**src/rtl/joystick_cmd_sched_pkg.sv**
```systemverilog
// ============================================================================
// Module      : joystick_pkg
// Description : Shared direction encoding and command record for the
//               joystick command scheduler.
// Revision    : 1.0 - initial release
// ============================================================================
`default_nettype none

package joystick_pkg;

    localparam int DIR_UP    = 3;
    localparam int DIR_DOWN  = 2;
    localparam int DIR_LEFT  = 1;
    localparam int DIR_RIGHT = 0;

    typedef logic [3:0] dir_t;

    typedef struct packed {
        logic player;
        dir_t dir;
        logic fire;
    } cmd_t;

endpackage

`default_nettype wire

```
**src/rtl/joystick_cmd_sched_if.sv**
```systemverilog
// ============================================================================
// Module      : joystick_cmd_sched_if
// Description : valid/ready command channel from the scheduler to game logic.
// Revision    : 1.0 - initial release
// ============================================================================
`default_nettype none

interface joystick_cmd_sched_if;
    import joystick_pkg::*;

    logic o_cmd_valid;
    logic i_cmd_ready;
    logic o_cmd_player;
    dir_t o_cmd_dir;
    logic o_cmd_fire;

    modport master (
        output o_cmd_valid,
        output o_cmd_player,
        output o_cmd_dir,
        output o_cmd_fire,
        input  i_cmd_ready
    );

    modport slave (
        input  o_cmd_valid,
        input  o_cmd_player,
        input  o_cmd_dir,
        input  o_cmd_fire,
        output i_cmd_ready
    );

endinterface

`default_nettype wire

```
**src/rtl/joystick_event_gen.sv**
```systemverilog
// ============================================================================
// Module      : joystick_event_gen
// Description : Per-player direction resolve, auto-repeat, fire cooldown and
//               single pending command slot. JOY_DIAG_EN enables diagonals.
// Revision    : 1.0 - initial release
// ============================================================================
`default_nettype none

module joystick_event_gen
    import joystick_pkg::*;
#(
    parameter int REPEAT_DELAY  = 12500000,
    parameter int REPEAT_PERIOD = 5000000,
    parameter int FIRE_COOLDOWN = 15000000,
    parameter int CNT_W         = 24
) (
    input  wire logic clk,
    input  wire logic rst,
    input  wire dir_t i_dir,
    input  wire logic i_fire,
    input  wire logic i_take,
    output dir_t      o_slot_dir,
    output logic      o_slot_fire,
    output logic      o_pend,
    output logic      o_overrun
);

    localparam logic [CNT_W-1:0] C_DELAY_LD  = CNT_W'(REPEAT_DELAY - 1);
    localparam logic [CNT_W-1:0] C_PERIOD_LD = CNT_W'(REPEAT_PERIOD - 1);
    localparam logic [CNT_W-1:0] C_COOL_LD   = CNT_W'(FIRE_COOLDOWN);

    dir_t             prev_dir_q, prev_dir_d;
    logic             prev_fire_q;
    logic [CNT_W-1:0] rpt_cnt_q, rpt_cnt_d;
    logic [CNT_W-1:0] cool_q, cool_d;
    logic             pend_q, pend_d;
    dir_t             slot_dir_q, slot_dir_d;
    logic             slot_fire_q, slot_fire_d;
    logic             overrun_q, overrun_d;

    dir_t w_res;
    logic w_dir_evt;
    logic w_fire_evt;

    always_comb begin
        w_res = '0;
`ifdef JOY_DIAG_EN
        if (i_dir[DIR_UP])         w_res[DIR_UP]    = 1'b1;
        else if (i_dir[DIR_DOWN])  w_res[DIR_DOWN]  = 1'b1;
        if (i_dir[DIR_LEFT])       w_res[DIR_LEFT]  = 1'b1;
        else if (i_dir[DIR_RIGHT]) w_res[DIR_RIGHT] = 1'b1;
`else
        if (i_dir[DIR_UP])         w_res[DIR_UP]    = 1'b1;
        else if (i_dir[DIR_DOWN])  w_res[DIR_DOWN]  = 1'b1;
        else if (i_dir[DIR_LEFT])  w_res[DIR_LEFT]  = 1'b1;
        else if (i_dir[DIR_RIGHT]) w_res[DIR_RIGHT] = 1'b1;
`endif
    end

    always_comb begin
        prev_dir_d = w_res;
        rpt_cnt_d  = rpt_cnt_q;
        w_dir_evt  = 1'b0;
        if (w_res == '0) begin
            rpt_cnt_d = '0;
        end else if (w_res != prev_dir_q) begin
            w_dir_evt = 1'b1;
            rpt_cnt_d = C_DELAY_LD;
        end else if (rpt_cnt_q == '0) begin
            w_dir_evt = 1'b1;
            rpt_cnt_d = C_PERIOD_LD;
        end else begin
            rpt_cnt_d = rpt_cnt_q - 1'b1;
        end

        w_fire_evt = 1'b0;
        cool_d     = cool_q;
        if (i_fire && !prev_fire_q && cool_q == '0) begin
            w_fire_evt = 1'b1;
            cool_d     = C_COOL_LD;
        end else if (cool_q != '0) begin
            cool_d = cool_q - 1'b1;
        end

        // A slot being handed to the arbiter this cycle counts as empty,
        // so a new event refills it instead of merging.
        pend_d      = pend_q & ~i_take;
        slot_dir_d  = slot_dir_q;
        slot_fire_d = slot_fire_q;
        overrun_d   = 1'b0;
        if (w_dir_evt || w_fire_evt) begin
            if (pend_q && !i_take) begin
                overrun_d   = 1'b1;
                slot_fire_d = slot_fire_q | w_fire_evt;
                if (w_dir_evt) slot_dir_d = w_res;
            end else begin
                pend_d      = 1'b1;
                slot_dir_d  = w_dir_evt ? w_res : '0;
                slot_fire_d = w_fire_evt;
            end
        end
    end

    always_ff @(posedge clk) begin
        if (rst) begin
            prev_dir_q  <= '0;
            prev_fire_q <= 1'b0;
            rpt_cnt_q   <= '0;
            cool_q      <= '0;
            pend_q      <= 1'b0;
            slot_dir_q  <= '0;
            slot_fire_q <= 1'b0;
            overrun_q   <= 1'b0;
        end else begin
            prev_dir_q  <= prev_dir_d;
            prev_fire_q <= i_fire;
            rpt_cnt_q   <= rpt_cnt_d;
            cool_q      <= cool_d;
            pend_q      <= pend_d;
            slot_dir_q  <= slot_dir_d;
            slot_fire_q <= slot_fire_d;
            overrun_q   <= overrun_d;
        end
    end

    assign o_slot_dir  = slot_dir_q;
    assign o_slot_fire = slot_fire_q;
    assign o_pend      = pend_q;
    assign o_overrun   = overrun_q;

endmodule

`default_nettype wire

```
**src/rtl/joystick_cmd_sched.sv**
```systemverilog
// ============================================================================
// Module      : joystick_cmd_sched
// Description : Two-player joystick command scheduler with round-robin
//               arbitration onto one valid/ready channel. JOY_DIAG_EN enables
//               diagonal directions in the per-player event generators.
// Revision    : 1.0 - initial release
// ============================================================================
`default_nettype none

module joystick_cmd_sched
    import joystick_pkg::*;
#(
    parameter int REPEAT_DELAY  = 12500000,
    parameter int REPEAT_PERIOD = 5000000,
    parameter int FIRE_COOLDOWN = 15000000,
    parameter int CNT_W         = 24
) (
    input  wire logic              clk,
    input  wire logic              rst,
    input  wire dir_t              i_p0_dir,
    input  wire logic              i_p0_fire,
    input  wire dir_t              i_p1_dir,
    input  wire logic              i_p1_fire,
    joystick_cmd_sched_if.master   cmd_if,
    output logic [1:0]             o_overrun
);

    dir_t       w_dir_in   [2];
    logic [1:0] w_fire_in;
    dir_t       w_slot_dir [2];
    logic [1:0] w_slot_fire;
    logic [1:0] w_pend;
    logic [1:0] w_take;
    logic       w_grant;
    logic       w_load;

    logic valid_q, valid_d;
    cmd_t cmd_q, cmd_d;
    logic ptr_q, ptr_d;

    assign w_dir_in[0] = i_p0_dir;
    assign w_dir_in[1] = i_p1_dir;
    assign w_fire_in   = {i_p1_fire, i_p0_fire};

    for (genvar p = 0; p < 2; p++) begin : g_player
        joystick_event_gen #(
            .REPEAT_DELAY  (REPEAT_DELAY),
            .REPEAT_PERIOD (REPEAT_PERIOD),
            .FIRE_COOLDOWN (FIRE_COOLDOWN),
            .CNT_W         (CNT_W)
        ) u_event_gen (
            .clk         (clk),
            .rst         (rst),
            .i_dir       (w_dir_in[p]),
            .i_fire      (w_fire_in[p]),
            .i_take      (w_take[p]),
            .o_slot_dir  (w_slot_dir[p]),
            .o_slot_fire (w_slot_fire[p]),
            .o_pend      (w_pend[p]),
            .o_overrun   (o_overrun[p])
        );
    end

    // The pointer remembers the last grantee; with both pending the other
    // player wins, which yields strict alternation under contention.
    always_comb begin
        w_grant = (&w_pend) ? ~ptr_q : w_pend[1];
        w_load  = (~valid_q | cmd_if.i_cmd_ready) & (|w_pend);
        w_take  = '0;
        valid_d = valid_q;
        cmd_d   = cmd_q;
        ptr_d   = ptr_q;
        if (w_load) begin
            w_take[w_grant] = 1'b1;
            valid_d         = 1'b1;
            cmd_d.player    = w_grant;
            cmd_d.dir       = w_slot_dir[w_grant];
            cmd_d.fire      = w_slot_fire[w_grant];
            ptr_d           = w_grant;
        end else if (cmd_if.i_cmd_ready) begin
            valid_d = 1'b0;
        end
    end

    always_ff @(posedge clk) begin
        if (rst) begin
            valid_q <= 1'b0;
            cmd_q   <= '0;
            ptr_q   <= 1'b1;
        end else begin
            valid_q <= valid_d;
            cmd_q   <= cmd_d;
            ptr_q   <= ptr_d;
        end
    end

    assign cmd_if.o_cmd_valid  = valid_q;
    assign cmd_if.o_cmd_player = cmd_q.player;
    assign cmd_if.o_cmd_dir    = cmd_q.dir;
    assign cmd_if.o_cmd_fire   = cmd_q.fire;

endmodule

`default_nettype wire

```
**src/flat_wrapper.sv**
```systemverilog
// flat-port wrapper written by rule: the top's interface ports become plain ports
module joystick_cmd_sched_flat import joystick_pkg::*;
#(
    parameter int REPEAT_DELAY  = 12500000,
    parameter int REPEAT_PERIOD = 5000000,
    parameter int FIRE_COOLDOWN = 15000000,
    parameter int CNT_W         = 24
)
  (clk, rst, i_p0_dir, i_p0_fire, i_p1_dir, i_p1_fire, o_overrun, cmd_if_o_cmd_valid, cmd_if_o_cmd_player, cmd_if_o_cmd_dir, cmd_if_o_cmd_fire, cmd_if_i_cmd_ready);
  joystick_cmd_sched_if cmd_if_i ();
  input  wire logic clk;
  input  wire logic rst;
  input  wire dir_t i_p0_dir;
  input  wire logic i_p0_fire;
  input  wire dir_t i_p1_dir;
  input  wire logic i_p1_fire;
  output logic [1:0] o_overrun;
  output wire logic [$bits(cmd_if_i.o_cmd_valid)-1:0] cmd_if_o_cmd_valid;
  output wire logic [$bits(cmd_if_i.o_cmd_player)-1:0] cmd_if_o_cmd_player;
  output wire logic [$bits(cmd_if_i.o_cmd_dir)-1:0] cmd_if_o_cmd_dir;
  output wire logic [$bits(cmd_if_i.o_cmd_fire)-1:0] cmd_if_o_cmd_fire;
  input wire logic [$bits(cmd_if_i.i_cmd_ready)-1:0] cmd_if_i_cmd_ready;
  assign cmd_if_o_cmd_valid = cmd_if_i.o_cmd_valid;
  assign cmd_if_o_cmd_player = cmd_if_i.o_cmd_player;
  assign cmd_if_o_cmd_dir = cmd_if_i.o_cmd_dir;
  assign cmd_if_o_cmd_fire = cmd_if_i.o_cmd_fire;
  assign cmd_if_i.i_cmd_ready = cmd_if_i_cmd_ready;
  joystick_cmd_sched #(.REPEAT_DELAY(REPEAT_DELAY), .REPEAT_PERIOD(REPEAT_PERIOD), .FIRE_COOLDOWN(FIRE_COOLDOWN), .CNT_W(CNT_W)) u_core (.clk(clk), .rst(rst), .i_p0_dir(i_p0_dir), .i_p0_fire(i_p0_fire), .i_p1_dir(i_p1_dir), .i_p1_fire(i_p1_fire), .cmd_if(cmd_if_i), .o_overrun(o_overrun));
endmodule
```
**config.mk**
```make
export PLATFORM = asap7
export DESIGN_NAME = joystick_cmd_sched_flat
export DESIGN_NICKNAME = d
export VERILOG_FILES = /design/src/rtl/joystick_cmd_sched_pkg.sv /design/src/rtl/joystick_cmd_sched_if.sv /design/src/rtl/joystick_event_gen.sv /design/src/rtl/joystick_cmd_sched.sv /design/src/flat_wrapper.sv
export SDC_FILE = /design/constraint.sdc
export NUM_CORES = 1
export LEC_CHECK = 0
export ABC_CLOCK_PERIOD_IN_PS = 550
export BUFFER_PORTS_ARGS = -buffer_cell BUFx2_ASAP7_75t_R
export CORE_AREA = 2 2 19.6 19.8
export CORNER = BC
export CTS_CLUSTER_SIZE = 12
export DETAILED_ROUTE_END_ITERATION = 10
export DIE_AREA = 0 0 21.6 21.8
export PLACE_DENSITY = 0.49
export REMOVE_ABC_BUFFERS = 1
export SYNTH_ARGS = -nofsm -noshare
export SYNTH_HDL_FRONTEND = slang
export SYNTH_SLANG_ARGS = --single-unit
```
**constraint.sdc**
```tcl
# times in ps, capacitances in fF
create_clock -name clk -period 550 [get_ports clk]
set_input_delay 55 -clock clk [delete_from_list [all_inputs] [get_ports clk]]
set_output_delay 55 -clock clk [all_outputs]
set_load 1 [all_outputs]
```
==> results.sh, run 1 <==
export IMPL_status="finished clean"
export IMPL_ir_drop_v=0.003918
export IMPL_dp_final_hpwl_um=1143
export IMPL_ys_warnings_count=1
export IMPL_critical_path_buf_inv_count=0
export IMPL_hold_viol=0
export IMPL_io_buffers=21
export IMPL_worst_hold_path_num_cells=2
export IMPL_fin_ws_ps=277.6
export IMPL_first_global_vias=5272
export IMPL_ys_seq_elements=128
export IMPL_area_delta_synth_final_pct=10.15
export IMPL_clk_pin_slew_ps=11
export IMPL_totalWireLength_um=1584
export IMPL_reg2reg_depth=5
export IMPL_worstSetupPathType="flop to flop"
export IMPL_start_kind="flop"
export IMPL_crit_cells=5
export IMPL_dpl_worst_slack_ps=260.4
export IMPL_place_area_um2=94.41
export IMPL_postSynthAreaPerCell_um2=0.1405
export IMPL_required_ps=607
export IMPL_final_layout_size_suffix_gt1_share_pct=38.55
export IMPL_num_vias=5619
export IMPL_yosysSeqAreaShare_pct=40.99
export IMPL_drt_first_pass_iters=3
export IMPL_postCtsSetupBuffers=0
export IMPL_coreArea_um2=307.1
export IMPL_grt_overflow=0
export IMPL_timing_critical_path_mode_cell="AND4x1"
export IMPL_cts_max_level=4
export IMPL_maxSlewHeadroom_pct=66.32
export IMPL_finalSetupViolations=0
export IMPL_period_minus_slack_ps=272.4
export IMPL_layout_commonest_cell="DFFHQNx1"
export IMPL_ctsHoldBuffers=0
export IMPL_max_freq_ghz=3.671
export IMPL_setup_tns_ps=0
export IMPL_drc=0
export IMPL_drt_iter0_drc=115
export IMPL_synth_distinct_cells=37
export IMPL_cp_slowest_stage_delay_ps=54
export IMPL_cp_cell_sequence="AND4x1 -> AND5x1 -> AND4x1 -> NOR2x1 -> AND2x2"
export IMPL_cap_viol_max_count=0
export IMPL_die_y_um=21.80
export IMPL_routedWlPerCell_um=1.963
export IMPL_wl_m2_um=696
export IMPL_finClkSkew_ps=4.364
export IMPL_worstMarginPinSlew_ps=107.8
export IMPL_critPathTopFamily="simple AND/OR/NAND/NOR gates"
export IMPL_die_w_um=21.60
export IMPL_rsz0062_at_grt="false"
export IMPL_design_area_um2=100.3
export IMPL_top_layer="M5"
export IMPL_multi_input_area_um2=49.75
export IMPL_r2r_setup_slack_ps=278
export IMPL_grt_max_degree=35
export IMPL_clockBufferDepth=2
export IMPL_dieArea_um2=470.9
export IMPL_diodes=0
export IMPL_register_area_um2=37.32
export IMPL_gp_congestion=0.5291
export IMPL_n_fill_cell=1357
export IMPL_ant_nets=0
export IMPL_cts_sinks=128
export IMPL_cts_tree="done"
export IMPL_vias_per_cell=6.963
export IMPL_p_leak_nw=65.04
export IMPL_syn_area_um2=91.05
export IMPL_setup_worst_path_end_class="flop"
export IMPL_crit_arrival_ps=329
export IMPL_final_cell_mix="DFFHQNx1 (128), AND2x2 (69), AND3x1 (59), OA21x2 (53), INVx1 (44)"
export IMPL_fin_crit_sh_pct=49.52
export IMPL_fin_util_pct=32.66
export IMPL_power_density_nw_per_um2=15610
export IMPL_cts_buffers=17
export IMPL_wl_m3_um=785
export IMPL_cts_resized=0
export IMPL_slowest_stage="AND5x1"
export IMPL_grt_total_usage_pct=4.157
export IMPL_hold_class="input port to flop"
export IMPL_clock_latency_ps=63
export IMPL_initial_core_util_pct=29.65
export IMPL_cts_root_buf="BUFx4"
export IMPL_synthCells=648
export IMPL_grt_pass1_wl_um=2565
export IMPL_rows=65
export IMPL_io_pins=22
export IMPL_layout_nets=677
export IMPL_crit_path_max_fanout=13
export IMPL_m4_length_um=71
export IMPL_slew_violations=0
-- synth_stat cells --
cell type,count,area (um2)
DFFHQNx1,128,37.32
AND2x2,69,6.036
AND3x1,59,5.161
OA21x2,53,5.409
INVx1,44,1.925
XNOR2x2,43,6.896
AND4x1,29,2.960
AOI21x1,24,2.799
NOR2x1,21,1.837
OA211x2,21,2.449
AO21x1,20,1.750
NAND2x1,19,1.662
BUFx2,17,1.239
OR3x1,16,1.400
AND5x1,13,1.516
AOI211x1,12,2.100
NAND3x1,6,0.9623
NOR3x1,6,0.9623
BUFx3,5,0.4374
OAI21x1,5,0.5832
OR2x2,5,0.4374
AND5x2,4,1.166
XNOR2x1,4,0.6998
XOR2x2,4,0.6415
AND4x2,3,0.3499
AO32x1,3,0.3499
AND2x4,2,0.2916
BUFx4f,2,0.2333
OAI22x1,2,0.2916
OR5x1,2,0.2333
AND3x4,1,0.2041
AO21x2,1,0.1021
AO221x1,1,0.1458
AO22x1,1,0.1312
BUFx6f,1,0.1458
OR4x1,1,0.1021
OR4x2,1,0.1166
-- layout make-up --
class                      instances  share of cell area (%)
clock buffer                      28                   5.524
clock inverter                     4                  0.3489
inverter                          44                   1.919
multi-input combinational        451                   49.60
sequential                       128                   37.21
tap                              130                   3.780
timing repair buffer              22                   1.614
-- metrics by stage --
step / hold slack (ps) / total power [mW] / std cells
2_1_floorplan: 38.79 / 1.084 / 623
3_3_place_gp: 41.93 / 1.138 / 775
3_5_place_dp: 42.46 / 1.142 / 775
4_1_cts: 5.806 / 1.573 / 807
5_1_grt: 4.928 / 1.612 / 807
6_report: 8.447 / 1.566 / 807
-- worst reg2reg max path: stages, from the launching register on --
cell and delay [ps]:
DFFHQNx1 49, AND4x1 35, AND5x1 54, AND4x1 53, NOR2x1 44, AND2x2 33
-- cell families after synthesis --
family          count (synthesis)  share of synthesized area [%]
compound gates                143                          17.69
xor+xnor                       51                          9.047
buf+inv                        69                          4.371
flops                         128                          40.99
simple gates                  257                          27.89
-- state kept, by name (all words and copies together), names as in the netlist, 2 cells and up --
register and flops:
u_core.g_player.u_event_gen.o_slot_dir 8, u_core.g_player.u_event_gen.rpt_cnt_q 48, u_core.g_player.u_event_gen.o_slot_fire 2, u_core.cmd_if.o_cmd_dir 4
u_core.g_player.u_event_gen.o_pend 2, u_core.g_player.u_event_gen.prev_fire_q 2, u_core.g_player.u_event_gen.o_overrun 2, u_core.g_player.u_event_gen.cool_q 48
u_core.g_player.u_event_gen.prev_dir_q 8
-- routing by layer --
layer | up-vias | GRT usage, %
M6 | 0 | 0
M4 | 27 | 1.339
M7 | - | 0
M3 | 149 | 8.247
M1 | 2312 | -
M2 | 3131 | 9.439
M5 | 0 | 1.172
-- power breakdown --
group / switching, mW / internal, mW / leakage [nW]
Clock: 0.149 / 0.284 / 5.51
Sequential: 0.0769 / 0.470 / 20.5
Combinational: 0.259 / 0.327 / 39.0
-- path summary, 6_finish.rpt --
kind                                                          startpoint                                            to
worst max-delay path            u_core.g_player[0].u_event_gen.cool_q[0]      u_core.g_player[0].u_event_gen.cool_q[3]
worst min-delay path                                         i_p0_dir[1]  u_core.g_player[0].u_event_gen.prev_dir_q[1]
worst max register to register  u_core.g_player[0].u_event_gen.cool_q[0]      u_core.g_player[0].u_event_gen.cool_q[3]
worst min register to register                u_core.cmd_if.o_cmd_dir[3]                    u_core.cmd_if.o_cmd_dir[3]
Note: power is estimated with default switching activity, not from simulation.
==> run 2, diff against run 1 <==
Settings changed: ABC_CLOCK_PERIOD_IN_PS 550 to 280.
Clock period 550 ps to 280 ps, I/O delays scaled along.
==> results.sh, run 2 (synthesis results as in run 1) <==
export IMPL_p_leak_nw=67.93
export IMPL_area_delta_synth_final_pct=14.00
export IMPL_cts_sinks=128
export IMPL_power_mw=3.197
export IMPL_power_switching_uw=994.0
export IMPL_die_w_um=21.60
export IMPL_period_minus_slack_ps=244.4
export IMPL_slew_violations=0
export IMPL_multi_input_area_um2=49.75
export IMPL_drt_first_pass_iters=4
export IMPL_setup_tns_ps=0
export IMPL_cts_tree="done"
export IMPL_die_y_um=21.80
export IMPL_crit_path_max_fanout=10
export IMPL_ant_nets=0
export IMPL_cts_max_level=4
export IMPL_dp_cells=783
export IMPL_cp_cell_sequence="AND5x2 -> AND4x2 -> AND4x1 -> AND3x4 -> XNOR2x2 -> AND2x4"
export IMPL_p_int_mw=2.203
export IMPL_drc=0
export IMPL_ctsHoldBuffers=25
export IMPL_cts_resized=0
export IMPL_power_density_nw_per_um2=30800
export IMPL_layout_nets=710
export IMPL_swShare_pct=31.09
export IMPL_layout_commonest_cell="DFFHQNx1"
export IMPL_io_buffers=21
export IMPL_coreArea_um2=307.1
export IMPL_maxSlewHeadroom_pct=77.39
export IMPL_clk_pin_slew_ps=13
export IMPL_num_vias=5866
export IMPL_routedWlPerCell_um=1.932
export IMPL_dieArea_um2=470.9
export IMPL_initial_core_util_pct=29.65
export IMPL_final_cell_mix="DFFHQNx1 (128), AND2x2 (69), AND3x1 (59), OA21x2 (53), BUFx2 (46)"
export IMPL_final_layout_size_suffix_gt1_share_pct=41.41
export IMPL_clockBufferDepth=2
export IMPL_fin_crit_sh_pct=87.28
export IMPL_vias_per_cell=6.983
export IMPL_crit_arrival_ps=301
export IMPL_n_fill_cell=1365
export IMPL_combPwrFrac_pct=36.8
export IMPL_max_freq_ghz=4.092
export IMPL_diodes=0
export IMPL_hold_viol=0
export IMPL_required_ps=336
export IMPL_gp_congestion=0.5366
export IMPL_rows=65
export IMPL_worstMarginPinSlew_ps=72.36
export IMPL_dp_final_hpwl_um=1156
export IMPL_first_global_vias=5609
export IMPL_finClkSkew_ps=4.524
export IMPL_setup_worst_path_end_class="flop"
export IMPL_ir_drop_v=0.005983
export IMPL_rsz0062_at_grt="false"
export IMPL_worstSetupPathType="flop to flop"
export IMPL_start_kind="flop"
export IMPL_wl_m3_um=813
export IMPL_status="finished clean"
export IMPL_finalSetupViolations=0
export IMPL_drt_iter0_drc=141
export IMPL_cts_root_buf="BUFx4"
export IMPL_grt_total_usage_pct=4.270
export IMPL_wl_m2_um=696
export IMPL_clock_latency_ps=62
export IMPL_cap_viol_max_count=0
export IMPL_totalWireLength_um=1623
export IMPL_largestRegisters="u_core.g_player.u_event_gen.cool_q (48), u_core.g_player.u_event_gen.rpt_cnt_q (48)"
export IMPL_gr_max_usage_layer="M2"
export IMPL_cts_buffers=17
export IMPL_grt_overflow=0
export IMPL_grt_max_degree=28
export IMPL_r2r_setup_slack_ps=36
export IMPL_m4_length_um=86
export IMPL_use_m4_pct=1.339
export IMPL_instances_no_fill=840
export IMPL_slowest_stage="AND4x1"
export IMPL_clockPowerShare_pct=29.7
export IMPL_cp_slowest_stage_delay_ps=51
export IMPL_seq_power_share_pct=33.4
export IMPL_grt_util_m2_pct=9.577
export IMPL_grt_pass1_wl_um=2667
export IMPL_io_pins=22
export IMPL_grtUsagem3_pct=8.709
export IMPL_postCtsSetupBuffers=0
export IMPL_register_area_um2=37.32
export IMPL_hold_class="input port to flop"
==> run 2: changes by cell type in the layout (fill, tap and decap cells not counted) <==
| cell | previous run | this run |
|---|---|---|
| BUFx12 | 6 | 3 |
| BUFx2 | 24 | 46 |
| BUFx24 | 1 | 4 |
| BUFx3 | 1 | 9 |
| BUFx4f | 1 | 0 |
| CKINVDCx5p33 | 0 | 1 |
| INVx3 | 2 | 1 |
| INVx5 | 2 | 3 |
| INVx6 | 0 | 3 |
==> run 2: cell type report <==
| class | instances | area share, % |
|---|---|---|
| clock inverters | 8 | 1.011 |
| flip-flops and latches | 128 | 35.96 |
| multi-input cells | 451 | 47.93 |
| clock buffers | 24 | 5.605 |
| inverters | 44 | 1.854 |
| well taps | 130 | 3.652 |
| repair buffers | 55 | 3.989 |
==> run 2: stage by stage <==
stage / setup slack [ps] / util (%) / hold slack [ps] / area (um2)
finish: 35.60 / 33.80 / 4.435 / 103.8
global route: 30.35 / 33.80 / 1.667 / 103.8
CTS: 35.91 / 33.80 / 1.988 / 103.8
detailed placement: 34.17 / 30.97 / 40.93 / 95.11
global placement: 35.86 / 30.97 / 41.23 / 95.11
floorplan: 31.76 / - / 22.73 / 89.00
==> run 2: metal layers <==
metal	up-vias	part of all wire [%]
M3	204	50
M6	0	0
M1	2377	-
M4	31	5.3
M5	0	1.7
M7	-	0
M2	3254	43
==> run 2: worst max-delay path, delay by kind of cell (launching register included) <==
kind	cells	cell delay, ps
simple gates	5	160
flops	1	49
xor+xnor	1	26
==> run 2: path summary, 6_finish.rpt <==
| path | start | to | cells past startpoint |
|---|---|---|---|
| worst max-delay path | u_core.g_player[1].u_event_gen.rpt_cnt_q[0] | u_core.g_player[1].u_event_gen.rpt_cnt_q[22] | 6 |
| worst min register to register | u_core.cmd_if.o_cmd_dir[3] | u_core.cmd_if.o_cmd_dir[3] | 1 |
| worst max register to register | u_core.g_player[1].u_event_gen.rpt_cnt_q[0] | u_core.g_player[1].u_event_gen.rpt_cnt_q[22] | 6 |
| worst min-delay path | i_p1_fire | u_core.g_player[1].u_event_gen.prev_fire_q | 4 |
==> run 2: power groups by stage <==
stage | clock network, mW | registers (mW) | logic, mW
finish | 0.950 | 1.07 | 1.18
global placement | 0 | 1.09 | 1.16
detailed placement | 0 | 1.09 | 1.17
global route | 0.985 | 1.08 | 1.23
CTS | 0.960 | 1.07 | 1.18
floorplan | 0 | 1.08 | 1.05
==> run 3, diff against run 2 <==
Settings changed: CORE_AREA 2 2 19.6 19.8 to 1 1 18.6 18.8, DIE_AREA 0 0 21.6 21.8 to 0 0 19.6 19.8, SKIP_CTS_REPAIR_TIMING set to 1.
==> results.sh, run 3 (synthesis results as in run 1) <==
export IMPL_status="finished clean"
export IMPL_r2r_setup_slack_ps=38
export IMPL_gp_congestion=0.5262
export IMPL_dp_final_hpwl_um=1114
export IMPL_start_kind="flop"
export IMPL_layout_nets=709
export IMPL_cts_buffers=17
export IMPL_clk_pin_slew_ps=11
export IMPL_multi_input_area_um2=49.75
export IMPL_layout_commonest_cell="DFFHQNx1"
export IMPL_final_cell_mix="DFFHQNx1 (128), AND2x2 (69), AND3x1 (59), OA21x2 (53), BUFx2 (46)"
export IMPL_routedWlPerCell_um=1.895
export IMPL_cts_tree="done"
export IMPL_fin_crit_sh_pct=86.32
export IMPL_io_buffers=21
export IMPL_instances_no_fill=839
export IMPL_rows=65
export IMPL_cp_cell_sequence="AND5x2 -> AND4x2 -> AND4x1 -> AND3x4 -> XNOR2x2 -> AND2x4"
export IMPL_coreArea_um2=308.0
export IMPL_worstMarginPinSlew_ps=72.80
export IMPL_dp_cells=782
export IMPL_crit_path_max_fanout=10
export IMPL_cts_root_buf="BUFx4"
export IMPL_seq_power_share_pct=33.9
export IMPL_grt_total_usage_pct=5.094
export IMPL_hold_viol=0
export IMPL_n_fill_cell=1359
export IMPL_p_leak_nw=67.54
export IMPL_required_ps=337
export IMPL_io_pins=22
export IMPL_cts_sinks=128
export IMPL_diodes=0
export IMPL_area_delta_synth_final_pct=13.40
export IMPL_swShare_pct=30.88
export IMPL_num_vias=5696
export IMPL_register_area_um2=37.32
export IMPL_largestRegisters="u_core.g_player.u_event_gen.cool_q (48), u_core.g_player.u_event_gen.rpt_cnt_q (48)"
export IMPL_reg2reg_depth=6
export IMPL_dieArea_um2=388.1
export IMPL_crit_cells=6
export IMPL_rsz0062_at_grt="false"
export IMPL_cp_slowest_stage_delay_ps=51
export IMPL_finalSetupViolations=0
export IMPL_cts_max_level=4
export IMPL_die_w_um=19.60
export IMPL_period_minus_slack_ps=241.7
export IMPL_first_global_vias=5381
export IMPL_startpoint="u_core.g_player[1].u_event_gen.rpt_cnt_q[3]"
export IMPL_endpoint="u_core.g_player[1].u_event_gen.rpt_cnt_q[22]"
export IMPL_grt_overflow=0
export IMPL_grt_max_degree=23
export IMPL_ant_nets=0
export IMPL_p_int_mw=2.189
export IMPL_totalWireLength_um=1590
export IMPL_crit_arrival_ps=299
export IMPL_maxSlewHeadroom_pct=77.25
export IMPL_power_switching_uw=978.2
export IMPL_max_freq_ghz=4.137
export IMPL_drc=0
export IMPL_clock_latency_ps=63
export IMPL_place_area_um2=95.02
export IMPL_power_density_nw_per_um2=30680
export IMPL_initial_core_util_pct=29.56
export IMPL_setup_worst_path_end_class="flop"
export IMPL_reg2reg_to="u_core.g_player[1].u_event_gen.rpt_cnt_q[22]"
export IMPL_slowest_stage="AND4x1"
export IMPL_clockPowerShare_pct=28.9
export IMPL_hold_class="input port to flop"
export IMPL_grt_pass1_wl_um=2571
export IMPL_combPwrFrac_pct=37.2
export IMPL_critPathTopFamily="simple AND/OR/NAND/NOR gates"
export IMPL_drt_iter0_drc=108
export IMPL_slew_violations=0
export IMPL_vias_per_cell=6.789
export IMPL_drt_first_pass_iters=4
export IMPL_cap_viol_max_count=0
export IMPL_ir_drop_v=0.005977
export IMPL_final_layout_size_suffix_gt1_share_pct=41.33
export IMPL_worstSetupPathType="flop to flop"
export IMPL_die_y_um=19.80
export IMPL_timing_rr_start="u_core.g_player[1].u_event_gen.rpt_cnt_q[3]"
export IMPL_setup_tns_ps=0
export IMPL_design_area_um2=103.3
export IMPL_clockBufferDepth=2
export IMPL_finClkSkew_ps=4.816
export IMPL_critical_path_buf_inv_count=0
==> run 3: changes by cell type in the layout (fill, tap and decap cells not counted), sizes merged <==
| cell | delta |
|---|---|
| INV | -1 |
| CKINVDC | -1 |
| BUF | +1 |
==> run 3: power groups by stage <==
stage          clock network (mW)  registers (mW)  logic, mW
4_1_cts                     0.929            1.07       1.17
6_report                    0.917            1.07       1.18
3_3_place_gp                    0            1.09       1.16
2_1_floorplan                   0            1.08       1.05
3_5_place_dp                    0            1.09       1.17
5_1_grt                     0.950            1.08       1.23
==> run 3: area by class of cell <==
class,instances,area share [%]
Multi-Input combinational cell,451,48.18
Sequential cell,128,36.15
Clock buffer,26,5.662
Timing Repair Buffer,54,3.925
Tap cell,130,3.671
Inverter,44,1.864
Clock inverter,6,0.5507
==> run 3: per-stage QoR <==
step                      util [%]  hold WS, ps  worst slack (ps)  total power [mW]
after floorplan                  -        22.73             31.76             2.130
after global placement       30.85        41.21             36.78             2.250
after detailed placement     30.85        41.73             34.02             2.258
after CTS                    32.93       -21.71             37.57             3.175
after global routing         33.52        1.143             30.32             3.262
final                        33.52        3.820             38.30             3.168
==> run 3: worst min path at each step <==
stage / start / endpoint / cells after the start
finish: i_p0_fire / u_core.g_player[0].u_event_gen.prev_fire_q / 4
global route: i_p0_fire / u_core.g_player[0].u_event_gen.prev_fire_q / 4
CTS: i_p0_fire / u_core.g_player[0].u_event_gen.prev_fire_q / 2
detailed placement: u_core.cmd_if.o_cmd_dir[3] / u_core.cmd_if.o_cmd_dir[3] / 1
global placement: u_core.cmd_if.o_cmd_dir[3] / u_core.cmd_if.o_cmd_dir[3] / 1
floorplan: rst / u_core.g_player[0].u_event_gen.cool_q[23] / 1
==> run 3: metal layers <==
metal / vias to the layer above / track usage (%) / wire (um) / share of wire, %
M1: 2376 / - / - / -
M2: 3134 / 11.55 / 707 / 44
M3: 153 / 10.21 / 785 / 49
M4: 33 / 1.507 / 66 / 4.2
M5: 0 / 1.526 / 30 / 1.9
M6: 0 / 0 / 0 / 0
M7: - / 0 / 0 / 0
==> run 3: worst min-delay path, cell delays in order <==
cell    delay (ps)
BUFx2           10
BUFx2           13
BUFx2           12
AND2x2          13
